This run uses the ASAP7 PDK with modified .lib files. The gates' delay, capacitance and power values were changed, so the results differ from those of the original ASAP7. The other PDK files (.lef, .gds, wire RC) are unchanged.

[src/rtl/mem_arbiter_pkg.sv]
`default_nettype none
// ============================================================================
// Module   : mem_arbiter_pkg
// Brief    : Shared types and defaults for the two-requester memory arbiter.
// Revision : 1.0 - initial release
// ============================================================================
package mem_arbiter_pkg;

    localparam int unsigned c_default_addr_w = 32;
    localparam int unsigned c_default_data_w = 32;

    typedef enum logic [1:0] {
        OWNER_NONE = 2'd0,
        OWNER_IF   = 2'd1,
        OWNER_DATA = 2'd2
    } owner_e;

    // Encoding of the last-winner bit fed to the pick logic
    localparam logic c_winner_if   = 1'b0;
    localparam logic c_winner_data = 1'b1;

endpackage
`default_nettype wire

[src/rtl/mem_arb_pick.sv]
`default_nettype none
// ============================================================================
// Module   : mem_arb_pick
// Brief    : Combinational grant decision between fetch and load/store ports.
// Revision : 1.0 - initial release
// ============================================================================
module mem_arb_pick
    import mem_arbiter_pkg::*;
(
    input  logic i_req,
    input  logic d_req,
    input  logic last_winner,
    output logic i_gnt,
    output logic d_gnt
);

    logic w_tie_to_d;

    // On a tie the port that lost the previous tie takes this one
    assign w_tie_to_d = (last_winner == c_winner_if);

    assign d_gnt = d_req & (~i_req | w_tie_to_d);
    assign i_gnt = i_req & (~d_req | ~w_tie_to_d);

endmodule
`default_nettype wire

[src/rtl/mem_arbiter.sv]
`default_nettype none
// ============================================================================
// Module   : mem_arbiter
// Brief    : Arbitrates an instruction-fetch port and a load/store port onto
//            one single-port, 1-cycle-latency memory. Define MEM_ARBITER_RR_EN
//            for round-robin on ties; otherwise the data port always wins.
// Revision : 1.0 - initial release
// ============================================================================
module mem_arbiter
    import mem_arbiter_pkg::*;
#(
    parameter int unsigned ADDR_W = c_default_addr_w,
    parameter int unsigned DATA_W = c_default_data_w
) (
    input  logic                  clk,
    input  logic                  rst_n,

    input  logic                  i_req,
    input  logic [ADDR_W-1:0]     i_addr,
    output logic                  i_gnt,
    output logic                  i_rvalid,
    output logic [DATA_W-1:0]     i_rdata,

    input  logic                  d_req,
    input  logic                  d_we,
    input  logic [DATA_W/8-1:0]   d_be,
    input  logic [ADDR_W-1:0]     d_addr,
    input  logic [DATA_W-1:0]     d_wdata,
    output logic                  d_gnt,
    output logic                  d_rvalid,
    output logic [DATA_W-1:0]     d_rdata,

    output logic                  mem_en,
    output logic [DATA_W/8-1:0]   mem_we,
    output logic [ADDR_W-1:0]     mem_addr,
    output logic [DATA_W-1:0]     mem_wdata,
    input  logic [DATA_W-1:0]     mem_rdata
);

    localparam logic [ADDR_W-1:0] c_word_mask = {{(ADDR_W-2){1'b1}}, 2'b00};

    owner_e              r_owner;
    owner_e              w_owner_nxt;
    logic                w_last_winner;
    logic                w_pick_i;
    logic                w_pick_d;
    logic [ADDR_W-1:0]   w_addr_sel;

    mem_arb_pick u_pick (
        .i_req       (i_req),
        .d_req       (d_req),
        .last_winner (w_last_winner),
        .i_gnt       (w_pick_i),
        .d_gnt       (w_pick_d)
    );

`ifdef MEM_ARBITER_RR_EN
    logic r_last_winner;

    // Only contested cycles move the round-robin pointer
    always_ff @(posedge clk or negedge rst_n) begin
        if (!rst_n) begin
            r_last_winner <= c_winner_if;
        end else if (i_req && d_req) begin
            r_last_winner <= w_pick_d ? c_winner_data : c_winner_if;
        end
    end

    assign w_last_winner = r_last_winner;
`else
    assign w_last_winner = c_winner_if;
`endif

    // Flops are held by the async reset, so only the visible grants need gating
    assign i_gnt  = w_pick_i & rst_n;
    assign d_gnt  = w_pick_d & rst_n;
    assign mem_en = i_gnt | d_gnt;

    always_comb begin
        w_addr_sel = '0;
        mem_wdata  = '0;
        mem_we     = '0;
        if (d_gnt) begin
            w_addr_sel = d_addr;
            mem_wdata  = d_wdata;
            if (d_we) begin
                mem_we = d_be;
            end
        end else if (i_gnt) begin
            w_addr_sel = i_addr;
        end
    end

    assign mem_addr = w_addr_sel & c_word_mask;

    // Response-owner state register
    always_ff @(posedge clk or negedge rst_n) begin
        if (!rst_n) begin
            r_owner <= OWNER_NONE;
        end else begin
            r_owner <= w_owner_nxt;
        end
    end

    always_comb begin
        w_owner_nxt = OWNER_NONE;
        if (w_pick_d) begin
            w_owner_nxt = OWNER_DATA;
        end else if (w_pick_i) begin
            w_owner_nxt = OWNER_IF;
        end
    end

    always_comb begin
        i_rvalid = 1'b0;
        d_rvalid = 1'b0;
        i_rdata  = '0;
        d_rdata  = '0;
        case (r_owner)
            OWNER_IF: begin
                i_rvalid = 1'b1;
                i_rdata  = mem_rdata;
            end
            OWNER_DATA: begin
                d_rvalid = 1'b1;
                d_rdata  = mem_rdata;
            end
            default: ;
        endcase
    end

`ifndef SYNTHESIS
    a_one_hot_gnt: assert property (@(posedge clk) disable iff (!rst_n) !(i_gnt && d_gnt));
    a_gnt_needs_req: assert property (@(posedge clk) disable iff (!rst_n)
        (!i_gnt || i_req) && (!d_gnt || d_req));
`endif

endmodule
`default_nettype wire

[config.mk]
export PLATFORM = asap7
export DESIGN_NAME = mem_arbiter
export DESIGN_NICKNAME = d
export VERILOG_FILES = /design/src/rtl/mem_arbiter_pkg.sv /design/src/rtl/mem_arb_pick.sv /design/src/rtl/mem_arbiter.sv
export SDC_FILE = /design/constraint.sdc
export NUM_CORES = 1
export LEC_CHECK = 0
export BUFFER_PORTS_ARGS = -buffer_cell BUFx2_ASAP7_75t_R
export CORE_MARGIN = 1.5
export CORE_UTILIZATION = 32
export CORNER = WC
export DETAILED_ROUTE_END_ITERATION = 16
export PLACE_DENSITY = 0.89
export SYNTH_ARGS = -nofsm -noshare
export SYNTH_HDL_FRONTEND = slang
export SYNTH_SLANG_ARGS = --single-unit
export WC_NLDM_LIB_FILES = /design/modified/asap7sc7p5t_AO_RVT_SS_nldm_211120.lib /design/modified/asap7sc7p5t_INVBUF_RVT_SS_nldm_220122.lib /design/modified/asap7sc7p5t_OA_RVT_SS_nldm_211120.lib /design/modified/asap7sc7p5t_SIMPLE_RVT_SS_nldm_211120.lib /design/modified/asap7sc7p5t_SEQ_RVT_SS_nldm_220123.lib
[constraint.sdc]
# times in ps, capacitances in fF
create_clock -name clk -period 430 [get_ports clk]
set_input_delay 64.5 -clock clk [delete_from_list [all_inputs] [get_ports clk]]
set_output_delay 64.5 -clock clk [all_outputs]
set_load 2 [all_outputs]
[asap7_excerpts/config.mk]
# Some lines of asap7/config.mk
# The design's config.mk overrides what is set with ?=.
export DONT_USE_CELLS          = *x1p*_ASAP7* *xp*_ASAP7*
export DONT_USE_CELLS          += SDF* ICG*
export IO_PLACER_H             ?= M4
export IO_PLACER_V             ?= M5
export MIN_ROUTING_LAYER       ?= M2
export MIN_CLK_ROUTING_LAYER   ?= M4
export MAX_ROUTING_LAYER       ?= M7
[asap7_excerpts/tech.lef]
# Some lines of asap7/lef/asap7_tech_1x_201209.lef
LAYER M2
  TYPE ROUTING ;
  DIRECTION HORIZONTAL ;
  WIDTH 0.018 ;
  PITCH 0.045 0.036 ;
END M2
LAYER M3
  TYPE ROUTING ;
  DIRECTION VERTICAL ;
  PITCH 0.036 ;
  WIDTH 0.018 ;
END M3
LAYER M4
  TYPE ROUTING ;
  DIRECTION HORIZONTAL ;
  PITCH 0.048 ;
  WIDTH 0.024 ;
END M4
LAYER M5
  TYPE ROUTING ;
  DIRECTION VERTICAL ;
  PITCH 0.048 ;
  WIDTH 0.024 ;
END M5
LAYER M6
  TYPE ROUTING ;
  DIRECTION HORIZONTAL ;
  PITCH 0.064 ;
  WIDTH 0.032 ;
END M6
LAYER M7
  TYPE ROUTING ;
  DIRECTION VERTICAL ;
  PITCH 0.064 ;
  WIDTH 0.032 ;
  TYPE ROUTING ;
  DIRECTION VERTICAL ;
END M7
# Some lines of asap7/lef/asap7sc7p5t_28_R_1x_220121a.lef
SITE asap7sc7p5t
  CLASS CORE ;
  SIZE 0.054 BY 0.270 ;
END asap7sc7p5t
[asap7_excerpts/setRC.tcl]
# Some lines of asap7/setRC.tcl
# Resistance in kohm and capacitance in fF, per um of wire. Final timing uses extracted values instead.
set_layer_rc -layer M2 -resistance 4.62311E-02 -capacitance 1.84542E-01
set_layer_rc -layer M3 -resistance 3.63251E-02 -capacitance 1.53955E-01
set_layer_rc -layer M4 -resistance 2.03083E-02 -capacitance 1.89434E-01
set_layer_rc -layer M5 -resistance 1.93005E-02 -capacitance 1.71593E-01
set_layer_rc -layer M6 -resistance 1.18619E-02 -capacitance 1.76146E-01
set_layer_rc -layer M7 -resistance 1.25311E-02 -capacitance 1.47030E-01
set_wire_rc -signal -resistance 3.23151E-02 -capacitance 1.73323E-01
set_wire_rc -clock -resistance 5.13971E-02 -capacitance 1.44549E-01
[asap7_excerpts/modified/cells.lib]
/* modified .lib: these are not the original PDK's values */
/* Excerpt of the modified library that the flow read. Cells: for some kinds of gate, the type with
   the most total area after synthesis of the first run. Some cells of the worst setup path after
   synthesis of the first run are included. Delay tables are given for some arcs of that path, cut
   to the rows and columns near its slews and loads. Further tables are examples, with their first
   few index points only. Units and nominal conditions, the same in each file, are given once. Other
   cells, attributes and tables are omitted. */
/* /design/modified/asap7sc7p5t_AO_RVT_SS_nldm_211120.lib (modified) */
library (asap7sc7p5t_AO_RVT_SS_nldm_211120) {
  delay_model : table_lookup;
  capacitive_load_unit (1,ff);
  leakage_power_unit : "1pW";
  time_unit : "1ps";
  voltage_unit : "1V";
  nom_voltage : 0.63;
  lu_table_template (delay_template_7x7_x1) {
    variable_1 : input_net_transition;
    variable_2 : total_output_net_capacitance;
  }
  power_lut_template (power_template_7x7_x1) {
    variable_1 : input_transition_time;
    variable_2 : total_output_net_capacitance;
  }
  cell (AO32x1_ASAP7_75t_R) {
    area : 0.11664;
    leakage_power () {
      value : 961.596;
    }
    pin (Y) {
      direction : output;
      function : "(A1 * A2 * A3) + (B1 * B2)";
      timing () {
        related_pin : "A1";
        timing_sense : positive_unate;
        timing_type : combinational;
        cell_rise (delay_template_7x7_x1) {
          index_1 ("5, 10");
          index_2 ("0.72, 1.44, 2.88");
          values ( \
            "28.8576, 34.1024, 43.27", \
            "30.0716, 35.3299, 44.4663" \
          );
        }
      }
      internal_power () {
        related_pin : "B2";
        when : "(!A1 * !A2 * !A3 * B1)";
        rise_power (power_template_7x7_x1) {
          index_1 ("5, 10");
          index_2 ("0.72, 1.44");
          values ( \
            "0.110495, 0.113904", \
            "0.108611, 0.112163" \
          );
        }
      }
    }
    pin (A1) {
      direction : input;
      capacitance : 0.569713;
      rise_capacitance : 0.566209;
      fall_capacitance : 0.569713;
    }
    pin (A2) {
      direction : input;
      capacitance : 0.467082;
      rise_capacitance : 0.467082;
      fall_capacitance : 0.46381;
    }
    pin (A3) {
      direction : input;
      capacitance : 0.526008;
      rise_capacitance : 0.526008;
      fall_capacitance : 0.521347;
    }
    pin (B1) {
      direction : input;
      capacitance : 0.506778;
      rise_capacitance : 0.506778;
      fall_capacitance : 0.506492;
    }
    pin (B2) {
      direction : input;
      capacitance : 0.455175;
      rise_capacitance : 0.455175;
      fall_capacitance : 0.450063;
    }
  }
}
/* /design/modified/asap7sc7p5t_INVBUF_RVT_SS_nldm_220122.lib (modified) */
library (asap7sc7p5t_INVBUF_RVT_SS_nldm_211120) {
  lu_table_template (delay_template_7x7_x1) {
    variable_1 : input_net_transition;
    variable_2 : total_output_net_capacitance;
  }
  power_lut_template (power_template_7x7_x1) {
    variable_1 : input_transition_time;
    variable_2 : total_output_net_capacitance;
  }
  cell (BUFx2_ASAP7_75t_R) {
    area : 0.0729;
    leakage_power () {
      value : 697.783;
    }
    pin (Y) {
      direction : output;
      function : "A";
      timing () {
        related_pin : "A";
        timing_sense : positive_unate;
        timing_type : combinational;
        cell_rise (delay_template_7x7_x1) {
          index_1 ("20, 40, 80");
          index_2 ("2.88, 5.76");
          values ( \
            "35.8738, 45.7367", \
            "42.8358, 52.7079", \
            "53.3832, 63.3846" \
          );
        }
      }
      internal_power () {
        related_pin : "A";
        rise_power (power_template_7x7_x1) {
          index_1 ("5, 10");
          index_2 ("1.44, 2.88, 5.76");
          values ( \
            "0.20677, 0.216188, 0.223559", \
            "0.203912, 0.213014, 0.220463" \
          );
        }
      }
    }
    pin (A) {
      direction : input;
      capacitance : 0.44572;
      rise_capacitance : 0.44572;
      fall_capacitance : 0.44561;
    }
  }
  cell (INVx1_ASAP7_75t_R) {
    area : 0.04374;
    leakage_power () {
      value : 325.293;
    }
    pin (Y) {
      direction : output;
      function : "!A";
      timing () {
        related_pin : "A";
        timing_sense : negative_unate;
        timing_type : combinational;
        cell_rise (delay_template_7x7_x1) {
          index_1 ("20, 40, 80, 160");
          index_2 ("0.72, 1.44, 2.88, 5.76");
          values ( \
            "12.3201, 16.2233, 23.7456, 38.6398", \
            "16.3358, 21.7292, 29.8937, 44.8309", \
            "21.6512, 29.1612, 40.4384, 57.1362", \
            "28.3583, 38.7674, 54.5248, 77.9388" \
          );
        }
      }
    }
    pin (A) {
      direction : input;
      capacitance : 0.613492;
      rise_capacitance : 0.613492;
      fall_capacitance : 0.612799;
    }
  }
}
/* /design/modified/asap7sc7p5t_OA_RVT_SS_nldm_211120.lib (modified) */
library (asap7sc7p5t_OA_RVT_SS_nldm_211120) {
  lu_table_template (delay_template_7x7_x1) {
    variable_1 : input_net_transition;
    variable_2 : total_output_net_capacitance;
  }
  cell (OA21x2_ASAP7_75t_R) {
    area : 0.10206;
    leakage_power () {
      value : 1447.49;
    }
    pin (Y) {
      direction : output;
      function : "(A1 * B) + (A2 * B)";
      timing () {
        related_pin : "A1";
        timing_sense : positive_unate;
        timing_type : combinational;
        cell_rise (delay_template_7x7_x1) {
          index_1 ("5, 10");
          index_2 ("1.44, 2.88, 5.76");
          values ( \
            "32.9151, 39.2395, 50.278", \
            "34.584, 40.9171, 51.9592" \
          );
        }
      }
    }
    pin (A1) {
      direction : input;
      capacitance : 0.579696;
      rise_capacitance : 0.574414;
      fall_capacitance : 0.579696;
    }
    pin (A2) {
      direction : input;
      capacitance : 0.613504;
      rise_capacitance : 0.613504;
      fall_capacitance : 0.612624;
    }
    pin (B) {
      direction : input;
      capacitance : 0.600717;
      rise_capacitance : 0.600717;
      fall_capacitance : 0.593868;
    }
  }
}
/* /design/modified/asap7sc7p5t_SIMPLE_RVT_SS_nldm_211120.lib (modified) */
library (asap7sc7p5t_SIMPLE_RVT_SS_nldm_211120) {
  lu_table_template (delay_template_7x7_x1) {
    variable_1 : input_net_transition;
    variable_2 : total_output_net_capacitance;
  }
  power_lut_template (power_template_7x7_x1) {
    variable_1 : input_transition_time;
    variable_2 : total_output_net_capacitance;
  }
  cell (AND3x1_ASAP7_75t_R) {
    area : 0.08748;
    leakage_power () {
      value : 1130.85;
    }
    pin (Y) {
      direction : output;
      function : "(A * B * C)";
      timing () {
        related_pin : "C";
        timing_sense : positive_unate;
        timing_type : combinational;
        cell_rise (delay_template_7x7_x1) {
          index_1 ("20, 40, 80");
          index_2 ("1.44, 2.88");
          values ( \
            "46.3615, 57.321", \
            "50.4256, 61.3626", \
            "57.1371, 68.3673" \
          );
        }
      }
      internal_power () {
        related_pin : "C";
        rise_power (power_template_7x7_x1) {
          index_1 ("5, 10");
          index_2 ("0.72, 1.44");
          values ( \
            "0.139734, 0.144926", \
            "0.136399, 0.141476" \
          );
        }
      }
    }
    pin (A) {
      direction : input;
      capacitance : 0.482828;
      rise_capacitance : 0.4814;
      fall_capacitance : 0.482828;
    }
    pin (B) {
      direction : input;
      capacitance : 0.449797;
      rise_capacitance : 0.449797;
      fall_capacitance : 0.441746;
    }
    pin (C) {
      direction : input;
      capacitance : 0.449102;
      rise_capacitance : 0.449102;
      fall_capacitance : 0.439495;
    }
  }
  cell (TIEHIx1_ASAP7_75t_R) {
    area : 0.04374;
    leakage_power () {
      value : 0.677112;
    }
    pin (H) {
      direction : output;
      function : "1";
    }
  }
}
/* /design/modified/asap7sc7p5t_SEQ_RVT_SS_nldm_220123.lib (modified) */
library (asap7sc7p5t_SEQ_RVT_SS_nldm_220123) {
  lu_table_template (delay_template_7x7) {
    variable_1 : input_net_transition;
    variable_2 : total_output_net_capacitance;
  }
  cell (DFFASRHQNx1_ASAP7_75t_R) {
    area : 0.37908;
    leakage_power () {
      value : 1842.02;
    }
    pin (QN) {
      direction : output;
      function : "IQN";
      timing () {
        related_pin : "CLK";
        timing_sense : non_unate;
        timing_type : rising_edge;
        cell_fall (delay_template_7x7) {
          index_1 ("5, 10");
          index_2 ("2.88, 5.76");
          values ( \
            "83.1152, 99.5552", \
            "84.6, 101.029" \
          );
        }
      }
    }
    pin (CLK) {
      direction : input;
      capacitance : 0.546817;
      rise_capacitance : 0.546817;
      fall_capacitance : 0.546079;
    }
    pin (D) {
      direction : input;
      capacitance : 0.665042;
      rise_capacitance : 0.665042;
      fall_capacitance : 0.657333;
    }
    pin (RESETN) {
      direction : input;
      capacitance : 0.887072;
      rise_capacitance : 0.887072;
      fall_capacitance : 0.883343;
    }
    pin (SETN) {
      direction : input;
      capacitance : 1.29328;
      rise_capacitance : 1.29328;
      fall_capacitance : 1.29263;
    }
    ff (IQN,IQNN) {
      clear : "!SETN";
      clocked_on : "CLK";
      next_state : "!D";
      preset : "!RESETN";
    }
  }
}
Results with the modified .lib:
Word level (Yosys, flattened, before mapping)
Cells that the tools add are included.
{"block": "totals", "ff_bits": 2, "inputBits": 137, "out_inout_bits": 137, "elab_cells": 19}
{"block": "classes", "n_eq_ne": 2, "n_mux": 11, "bitwise_logic": 5}
{"operator": "32-bit 2-to-1 mux", "n": 5}
{"operator": "4-bit 2-to-1 mux", "n": 2}
{"operator": "1-bit bitwise AND", "n": 3}
{"operator": "1-bit 2-to-1 mux", "n": 3}
{"operator": "2-bit by 1-bit == test with 1-bit output, second input constant", "n": 1}
{"operator": "2-bit == test, second input constant", "n": 1}
{"operator": "2-bit 2-to-1 mux", "n": 1}
{"operator": "1-bit NOT", "n": 1}
{"operator": "1-bit bitwise OR", "n": 1}

Logic depth before layout (Yosys ltp)
Gate-level depths: netlist of the first run.
{"block": "depth", "word_depth": 5, "depth_mapped": 4, "depth_no_buf": 2}

Cells and area by module
A second synthesis of the first run with hierarchy kept.
{"block": "unflattened", "cells_unflattened": 211, "hier_area_um2": 19.741}
{"module": "mem_arbiter", "instances": 1, "cells_per_inst": 208, "area_per_inst_um2": 19.464}
{"module": "mem_arb_pick", "instances": 1, "cells_per_inst": 3, "area_per_inst_um2": 0.277}

Least setup slack after synthesis of the first run
OpenSTA, ideal clock, no wires.
{"block": "synth_path", "path_type": "reg2out", "start": "reg r_owner[0]", "end": "out i_rdata[10]", "arrival_ps": 218.3, "slack_ps": 147.2, "path_stages_with_launch": 4, "cell_sequence": "DFFASRHQNx1 INVx1 BUFx2 AND3x1"}
{"block": "synth_via", "elab_chain_len": 2}
{"element": "from (decl)", "line": "mem_arbiter.sv:42", "source": "owner_e r_owner;"}
{"element": "from (signal assigned)", "line": "mem_arbiter.sv:101", "source": "r_owner <= w_owner_nxt;"}
{"element": "2-bit by 1-bit == test with 1-bit output", "line": "mem_arbiter.sv:119", "source": "case (r_owner)"}
{"element": "32-bit 2-to-1 mux", "line": "mem_arbiter.sv:119"}
{"element": "to (decl)", "line": "mem_arbiter.sv:22", "source": "output logic [DATA_W-1:0] i_rdata,"}
Every way passes these cells.

Final worst setup path of the first run
{"block": "layout_path", "start": "reg r_owner[0]", "end": "out i_rdata[7]"}
Same word-level chain as after synthesis.

The excerpt's cells in the synthesized netlist of the first run
{"cell": "AND3x1", "n": 97, "total_area_um2": 8.486}
{"cell": "AO32x1", "n": 30, "total_area_um2": 3.499}
{"cell": "BUFx2", "n": 23, "total_area_um2": 1.677}
{"cell": "DFFASRHQNx1", "n": 2, "total_area_um2": 0.758}
{"cell": "OA21x2", "n": 1, "total_area_um2": 0.102}
{"cell": "INVx1", "n": 2, "total_area_um2": 0.087}
{"cell": "TIEHIx1", "n": 1, "total_area_um2": 0.044}
{"cell": "other types (8)", "n": 52, "total_area_um2": 4.826}
{"cell": "all cells", "n": 208, "total_area_um2": 19.479}

Cell delays on the worst setup path before layout of the first run
OpenSTA, ideal clock, no wires.
{"block": "synth_launch", "path_type": "reg2out", "launch_clk_at_ps": 0.0}
{"cell": "DFFASRHQNx1", "arc": "CLK->QN", "edge_in_out": "rise->fall", "input_transition_ps": 0.0, "output_load_fF": 3.27, "arc_delay_ps": 83.8, "out_arrival_ps": 83.8}
{"cell": "INVx1", "arc": "A->Y", "edge_in_out": "fall->rise", "input_transition_ps": 51.0, "output_load_fF": 2.68, "arc_delay_ps": 31.6, "out_arrival_ps": 115.4}
{"cell": "BUFx2", "arc": "A->Y", "edge_in_out": "rise->rise", "input_transition_ps": 40.3, "output_load_fF": 4.49, "arc_delay_ps": 48.4, "out_arrival_ps": 163.8}
{"cell": "AND3x1", "arc": "C->Y", "edge_in_out": "rise->rise", "input_transition_ps": 38.6, "output_load_fF": 2.00, "arc_delay_ps": 54.4, "out_arrival_ps": 218.3}
{"block": "synth_path_end", "arrival_ps": 218.3, "required_ps": 365.5, "slack_ps": 147.2}

Results with the modified .lib:
==> results of run 1 <==
==> stage by stage <==
step                      power, uW  worst slack (ps)  utilization [%]  area [um2]
after floorplan                52.9               147                -        19.6
after global placement         92.9              84.4             65.7        38.6
after detailed placement       93.6              79.8             65.7        38.6
after CTS                       104              48.3             66.1        38.9
after global routing            107              33.7             66.1        38.9
final                           104              45.8             66.1        38.9
==> power breakdown <==
group | internal, uW | leakage, uW | switching (uW)
registers | 7.20 | 0.00214 | 0.134
clock network | 8.19 | 0.00105 | 2.42
logic | 55.7 | 0.274 | 30.2
==> layout make-up <==
class                   instances  area, um2
flip-flops and latches          2      0.758
multi-input cells             166       15.5
fillers                       345       19.9
inverters                       3      0.146
tie cells                       4      0.175
clock buffers                   3      0.219
repair buffers                275       20.4
well taps                      56       1.63
==> worst max-delay path, delay by kind of cell (launching register included) <==
family                 cells  cell delay (ps)
buffers and inverters      3              154
DFF                        1               71
and+or+nand+nor            1               42
==> cell families (layout without fill, tap and decap cells) <==
group / after synthesis / count (layout) / share of synthesized area, %
other cells: 2 / 4 / 0.449
simple gates: 135 / 135 / 61.2
flops: 2 / 2 / 3.89
compound gates: 31 / 31 / 18.5
buf+inv: 38 / 281 / 15.9
==> layout by cell type, fill, tap and decap left out, drive strengths merged <==
cell type  instances
TIEHI              2
AND2              34
INV                3
DFFASRHQN          2
OA21               1
AO32              30
AND3             101
BUF              278
TIELO              2
==> path summary, 6_finish.rpt <==
| kind | cells after the start | end | slack [ps] | from |
|---|---|---|---|---|
| min in group clk | 2 | r_owner[1] | 93 | d_req |
| max in group asynchronous | 2 | r_owner[0] | 337 | rst_n |
| setup / recovery | 4 | i_rdata[7] | 46 | r_owner[0] |
| hold / removal | 2 | r_owner[1] | 67 | rst_n |
==> per-layer routing <==
| layer | track usage [%] | vias up | wire length [um] |
|---|---|---|---|
| M1 | - | 1262 | - |
| M6 | 0 | 0 | 0 |
| M4 | 9.78 | 109 | 281 |
| M7 | 0 | - | 0 |
| M2 | 20.4 | 1512 | 333 |
| M3 | 18.6 | 417 | 430 |
| M5 | 5.50 | 0 | 114 |
==> results.md, run 1 <==
* Worst-path clk slew at roughly 12 ps
* Share of post-route cells with drive strength above 1 at between 70% and 80%
* Routed Wire Length at about 1.2 mm
* Post-synth ARST share at 100%
* Max-slew violations at 0
* CTS sink count at 2
* Max-cap viol count at 0
* Die height at about 11 um
* Hold slack at between 60 and 70 ps
* Final min period at slightly below 400 ps
* Gpl congestion at just over 0.6
* Power per cell area at 2680 nW/um2
* Status: completed
* Worst-path fanout max at 19
* Mapped Cells at around 210
* Unique masters post-synth at 15
* Placed insts at between 500 and 600
* Worst setup path class: reg2out
* CP Capture Type: output pin
* Final Hold Fails at 0
* Max clock buf depth at 2
* Hold_buf cts at 0
* Final HPWL DP at approximately 1.0 mm
* Vias at between 3000 and 4000
* Core Area at 58.8 um2
* Worst Path Required at around 370 ps
* Die ar. at about 120 um2
* Area delta synth->final at 99.5%
* Clk root buf: BUFx2
* Core Rows at 28
* First-pass iteration count of the detailed router at 4
* # DRC at 0
* Synth top area share at between 40 and 50%
* Max-Slew Margin vs Limit at between 60 and 70%
* Final setup vio count at 0
* Congestion Overflow GR at 0
* Non-filler cells in the finished layout at 509
* First DRT Iteration DRCs at roughly 180
* PortBufs at 267
* Initial Utilization at around a third
* CTS Buf Count at 3
* Worst Setup Start Kind: flip-flop
* Cell Chain, Critical Path: INVx1, BUFx6f, AND3x1, BUFx2
* Chip width at 10.8 um
* Htree depth at 1
* CP arrival at 320 ps
* Max FFs per register at 2
* RSZ-0062 raised after global routing: no
* # IOs at approximately 270
* CP peak stage delay at ~71 ps
* CTS tree: done
* Worst Hold Class: in2async
* Largest register by flop count: r_owner
* Vias in the first global route at 2959
* Area leader, netlist: AND3x1
* Main area contributors after synthesis: AND3x1 (44%), AO32x1 (18%), AND2x2 (15%)
* Total global-route track usage at between 10% and 20%
* Largest regs: r_owner x2
* First-pass GRT wire length at 1.59 mm
* Seq cells post-synth at 2
* Setup TNS at 0 ps
* Syn avg cell area at between 0.09 and 0.1 um2
* Max VDD drop at about 0.83 mV
* Antenna Violating Nets Remaining at 0
* CP max-delay cell: DFFASRHQNx1
* Sequential fraction of the synthesis area at approximately 3.9%
* Pin count of the biggest net entering global routing at 36
* Max Fclk at 2600 MHz
* Antenna cells at 0
* Final period utilization at between 80 and 90%
* Count leader, synth: AND3x1
* Synth Cell Area at just under 20 um2
* Routed vias/inst at between 6 and 7
* Synth Warn # at 1
* Commonest cells post-synth: AND3x1 (97), AND2x2 (33), AO32x1 (30)
* Layout net count at around 590
* Main synth FF type: DFFASRHQNx1
* Actual slew at the worst max-slew pin at approximately 120 ps
* Postcts setup bufs at 0
* Average wire per standard cell at between 2 and 2.5 um
* Leakage at between 0.2 and 0.3 uW
* Post-CTS resize count at 0
Note: power is estimated with default switching activity, not from simulation.
==> run 2, diff against run 1 <==
- CORE_UTILIZATION: 32 -> 30
- PLACE_DENSITY: 0.89 -> 0.84
- clock period: 430 -> 428 ps (I/O delays scaled with it)
Results with the modified .lib:
==> run 2 against run 1 <==
  * Sequential share of layout area hardly changed
  * Cell area is 0.38% lower
  * Via count is 1.6% higher
  * Flip-flop and latch count stayed put
==> results.md, run 2 (same netlist as run 1, synthesis figures left out) <==
* Commonest non-fill, non-tap cell in the layout: BUFx2 (unchanged)
* Post-CTS resize count at 0 (unchanged)
* Worst Hold Class: in2async (unchanged)
* CP max-delay cell: BUFx3 (was DFFASRHQNx1)
* Worst Path Required at 364 ps (was 366 ps)
* Die height at 11.1 um (was 10.8 um)
* Final period utilization at between 80% and 90%
* RSZ-0062 raised after global routing: no (unchanged)
* Total global-route track usage at 10.7% (was 10.9%)
* Worst setup path class: in2out (was reg2out)
* Final setup vio count at 0 (unchanged)
* CTS Buf Count at 3 (unchanged)
* CTS tree: done (unchanged)
* Leakage at 0.276 uW (was 0.278 uW)
* Initial Utilization at 31.1% (was 33.1%)
* Fin area at 38.7 um2 (was 38.9 um2)
* Antenna cells at 0 (unchanged)
* Worst Setup Start Kind: primary input (was flip-flop)
* Chip width at 11.1 um (was 10.8 um)
* Largest register by flop count: r_owner (unchanged)
* Max Fclk at ~2800 MHz
* Area delta synth->final at 98.7% (was 99.5%)
* Post-layout util at 61.9% (was 66.1%)
* Sw Pwr at 33.0 uW (was 32.7 uW)
* Core Rows at 29 (was 28)
* Final HPWL DP at 994 um (was 1.01 mm)
* Worst-path clk slew at 12 ps (about the same)
* Postcts setup bufs at 0 (unchanged)
* Cell Int Power at 70.8 uW (was 71.0 uW)
* Actual slew at the worst max-slew pin at 181 ps (was 124 ps)
* # DRC at 0 (unchanged)
* PortBufs at 267 (unchanged)
* Non-filler cells in the finished layout at 510 (was 509)
* Largest regs: r_owner x2 (unchanged)
* M2 wire length at 368 um (was 333 um)
* Power per cell area at 2690 nW/um2 (was 2680 nW/um2)
* # IOs at 274 (unchanged)
* Final Hold Fails at 0 (unchanged)
* CP Capture Type: output pin (unchanged)
* Vias at 3352 (was 3300)
* Placed insts at 507 (was 506)
* Share of post-route cells with drive strength above 1 at 70.1% (was 70.2%)
* Clock network power share at 10.2% (about the same)
* Sw Ratio at 31.7% (was 31.4%)
* Commonest non-fill, non-tap cells in the layout: BUFx2 (270), AND3x1 (97), AND2x2 (33) (unchanged)
* Fill count at 408 (was 345)
* First-pass GRT wire length at 1.69 mm (was 1.59 mm)
* Max-cap viol count at 0 (unchanged)
* Max VDD drop at 0.629 mV (was 0.826 mV)
* Core Area at 62.6 um2 (was 58.8 um2)
* M4 WL at 231 um (was 281 um)
* Vias in the first global route at 3155 (was 2959)
* Setup TNS at 0 ps (unchanged)
* CP arrival at 297 ps (was 320 ps)
* Antenna Violating Nets Remaining at 0 (unchanged)
* Hold_buf cts at 0 (unchanged)
* Worst-path fanout max at 32 (was 19)
* Average wire per standard cell at 2.27 um (was 2.28 um)
* Comb pwr share at 82.7% (about the same)
* CP peak stage delay at 66 ps (was 71 ps)
* Routed Wire Length at 1.16 mm (unchanged)
* Post-route setup slack at 66.6 ps (was 45.8 ps)
* Max-slew violations at 0 (unchanged)
* Max clock buf depth at 2 (unchanged)
* Layout net count at 591 (was 592)
* First DRT Iteration DRCs at 159 (was 175)
* Pre-CTS WS at 68.0 ps (was 79.8 ps)
* Status: completed (unchanged)
* Final min period at about 360 ps
* Die ar. at 122 um2 (was 117 um2)
* Congestion Overflow GR at 0 (unchanged)
* Area post-placement at 38.5 um2 (was 38.6 um2)
* Routed vias/inst at 6.57 (was 6.48)
* Wire length on M3 at 434 um (was 430 um)
* Gpl congestion at 0.592 (was 0.603)
* Htree depth at 1 (unchanged)
* Pin count of the biggest net entering global routing at 36 (unchanged)
* CTS sink count at 2 (unchanged)
* Flop pwr share at 7.1% (about the same)
* Max-Slew Margin vs Limit at 43.3% (was 61.2%)
* Cell mode on critical path: BUFx2
* First-pass iteration count of the detailed router at 4 (unchanged)
* Cell Chain, Critical Path: BUFx2, INVx1, BUFx3, AND3x1, BUFx2 (was INVx1, BUFx6f, AND3x1, BUFx2)
* Max FFs per register at 2 (unchanged)
* Clk root buf: BUFx2 (unchanged)
## run 2: path summary, 6_finish.rpt
kind / startpoint / to / slack, ps / cells past startpoint
setup / recovery: d_req / i_gnt / 67 / 5
hold / removal: rst_n / r_owner[0] / 85 / 2
max in group asynchronous: rst_n / r_owner[1] / 319 / 2
min in group clk: d_req / r_owner[1] / 102 / 2
## run 2: power groups by stage
| stage | sequential [uW] | combinational [uW] | clock, uW |
|---|---|---|---|
| after floorplan | 7.50 | 45.6 | 0 |
| after global placement | 7.46 | 85.5 | 0 |
| after detailed placement | 7.46 | 86.2 | 0 |
| after CTS | 7.38 | 86.3 | 10.8 |
| after global routing | 7.38 | 89.1 | 11.6 |
| final | 7.37 | 86.1 | 10.6 |
## run 2: final cells by class
type,instances,area [um2],share of cell area [%]
Timing Repair Buffer,274,20.2,52.2
Multi-Input combinational cell,166,15.5,40.1
Tap cell,58,1.69,4.37
Sequential cell,2,0.758,1.96
Clock buffer,3,0.219,0.565
Tie cell,4,0.175,0.452
Inverter,3,0.146,0.377
## run 2: metal layers
layer / vias to the layer above / share of wire (%) / global-route usage, %
M7: - / 0 / 0
M6: 0 / 0 / 0
M5: 0 / 11 / 6.41
M4: 129 / 20 / 9.31
M3: 404 / 37 / 17.2
M2: 1559 / 32 / 20.6
M1: 1260 / - / -
## run 2: critical path, delay by kind of cell
kind,cells,cell delay (ps)
and+or+nand+nor,1,56
buffers and inverters,4,169
## run 2: stage by stage
step / power [uW] / hold slack, ps
floorplan: 53.1 / 41.6
global placement: 92.9 / 130
detailed placement: 93.6 / 132
CTS: 104 / 81.7
global route: 108 / 83.1
finish: 104 / 85.4
==> run 3, diff against run 2 <==
- clock period: 428 -> 340 ps (I/O delays scaled with it)
Results with the modified .lib:
==> run 3 against run 2 <==
  * Die area unchanged
  * Non-clock buffer count increased by 3
  * Final cell count increased by 0.59%
  * Flip-flop and latch count unchanged
  * Cell area increased by 1.3%
  * Wire length decreased by 1.4%
  * Global-route usage decreased by 0.24 points
  * Via count decreased by 1.5%
==> results.md, run 3 (same netlist as run 1, synthesis figures left out) <==
* Status: completed (unchanged)
* Area post-placement at 38.9 um2 (was 38.5 um2)
* Die ar. at 122 um2 (unchanged)
* Worst Hold Class: in2async (unchanged)
* CTS sink count at 2 (unchanged)
* Chip width at 11.1 um (unchanged)
* Max-cap viol count at 0 (unchanged)
* Worst-path clk slew at 12 ps (about the same)
* Total global-route track usage at 10.5% (was 10.7%)
* Final HPWL DP at 985 um (was 994 um)
* Largest regs: r_owner x2 (unchanged)
* Wire length on M3 at 420 um (was 434 um)
* Max Fclk at roughly 3100 MHz
* First DRT Iteration DRCs at 217 (was 159)
* Final setup vio count at 0 (unchanged)
* Clk root buf: BUFx2 (unchanged)
* CP arrival at 276 ps (was 297 ps)
* M4 WL at 225 um (was 231 um)
* Leakage at 0.280 uW (was 0.276 uW)
* Pin count of the biggest net entering global routing at 36 (unchanged)
* Vias in the first global route at 3049 (was 3155)
* CTS Buf Count at 3 (unchanged)
* Largest register by flop count: r_owner (unchanged)
* Commonest non-fill, non-tap cells in the layout: BUFx2 (270), AND3x1 (97), AND2x2 (33) (unchanged)
* Htree depth at 1 (unchanged)
* Non-filler cells in the finished layout at 513 (was 510)
* PortBufs at 267 (unchanged)
* Max FFs per register at 2 (unchanged)
* Max-Slew Margin vs Limit at 69.5% (was 43.3%)
* CP Capture Type: output pin (unchanged)
* Worst Path Required at 289 ps (was 364 ps)
* Worst setup path class: reg2out (was in2out)
* Setup TNS at 0 ps (unchanged)
* Storage cell area at 0.758 um2 (unchanged)
* M2 wire length at 364 um (was 368 um)
* Placed insts at 510 (was 507)
* Crit-path leading delay family: buffers and inverters (unchanged)
* Final Hold Fails at 0 (unchanged)
* Max-slew violations at 0 (unchanged)
* Commonest non-fill, non-tap cell in the layout: BUFx2 (unchanged)
* Max clock buf depth at 2 (unchanged)
* Die height at 11.1 um (unchanged)
* Share of post-route cells with drive strength above 1 at 70.3% (was 70.1%)
* Crit path launch: r_owner[1] (was d_req)
* Routed Wire Length at 1.14 mm (was 1.16 mm)
* Vias at 3303 (was 3352)
* Fill count at 379 (was 408)
* Power Total at 132 uW (was 104 uW)
* Critical path depth at 3 (was 5)
* CP peak stage delay at 83 ps (was 66 ps)
* Postcts setup bufs at 0 (unchanged)
* Worst Setup Start Kind: flip-flop (was primary input)
* Routed vias/inst at 6.44 (was 6.57)
* Fin area at 39.2 um2 (was 38.7 um2)
* First-pass iteration count of the detailed router at 4 (unchanged)
* Power per cell area at 3380 nW/um2 (was 2690 nW/um2)
* Worst-path fanout max at 33 (was 32)
* # IOs at 274 (unchanged)
* Core Rows at 29 (unchanged)
* Congestion Overflow GR at 0 (unchanged)
* Crit path buf inv count at 2 (was 4)
* CTS tree: done (unchanged)
* Gpl congestion at 0.610 (was 0.592)
* Core Area at 62.6 um2 (unchanged)
* CP max-delay cell: DFFASRHQNx1 (was BUFx3)
* Max VDD drop at 1.04 mV (was 0.629 mV)
* Initial Utilization at 31.1% (unchanged)
* Cell Chain, Critical Path: BUFx6f, AND3x1, BUFx2 (was BUFx2, INVx1, BUFx3, AND3x1, BUFx2)
* First-pass GRT wire length at 1.66 mm (was 1.69 mm)
* Layout net count at 594 (was 591)
* RSZ-0062 raised after global routing: no (unchanged)
* Antenna Violating Nets Remaining at 0 (unchanged)
* Antenna cells at 0 (unchanged)
* Area delta synth->final at 101% (was 98.7%)
* Actual slew at the worst max-slew pin at 97.7 ps (was 181 ps)
* Average wire per standard cell at 2.23 um (was 2.27 um)
* Post-layout util at 62.7% (was 61.9%)
* Final period utilization at between 90% and 100%
* Multi-input gate area at 15.5 um2 (unchanged)
* Final min period at around 330 ps
* Critical Path Sink: i_rdata[16] (was i_gnt)
* # DRC at 0 (unchanged)
[run 3: changes by cell type in the layout (fill, tap and decap cells not counted), sizes merged]
| cell | change |
|---|---|
| BUF | +3 |
[run 3: cell type report]
cell class	count	area share [%]
Timing Repair Buffer	277	52.7
Multi-Input combinational cell	166	39.6
Tap cell	58	4.31
Sequential cell	2	1.93
Clock buffer	3	0.558
Inverter	3	0.446
Tie cell	4	0.446
[run 3: worst min-delay path by stage]
stage / startpoint / endpoint / slack [ps] / depth (start not counted)
6_report: rst_n / r_owner[1] / 46 / 2
5_1_grt: rst_n / r_owner[1] / 46 / 2
4_1_cts: rst_n / r_owner[0] / 43 / 2
3_5_place_dp: rst_n / r_owner[1] / 94 / 2
3_3_place_gp: rst_n / r_owner[0] / 92 / 2
2_1_floorplan: rst_n / r_owner[0] / 28 / 0
[run 3: power breakdown]
group	leakage (uW)	internal, uW	switching [uW]
registers	0.00214	9.11	0.288
clock network	0.00105	10.4	2.94
logic	0.276	71.1	38.3
total	0.280	90.6	41.5
[run 3: through the flow]
step                hold slack, ps  setup WS [ps]
CTS                           43.3          -4.34
global route                  45.8           5.81
finish                        45.8           12.9
global placement              92.3           39.8
detailed placement            93.8           38.3
floorplan                     28.4           70.7
[run 3: routing by layer]
layer / part of all wire [%] / global-route usage [%] / vias to the layer above
M1: - / - / 1266
M2: 32 / 20.8 / 1510
M3: 37 / 16.5 / 398
M4: 20 / 8.43 / 127
M5: 12 / 6.68 / 2
M6: 0 / 0 / 0
M7: 0 / 0 / -
[run 3: what timing repair did]
item / CTS / global route
hold buffers: 0 / 0
pin swaps: 0 / 0
endpoints found under the setup margin: 9 / 65
resized for setup: 0 / 6
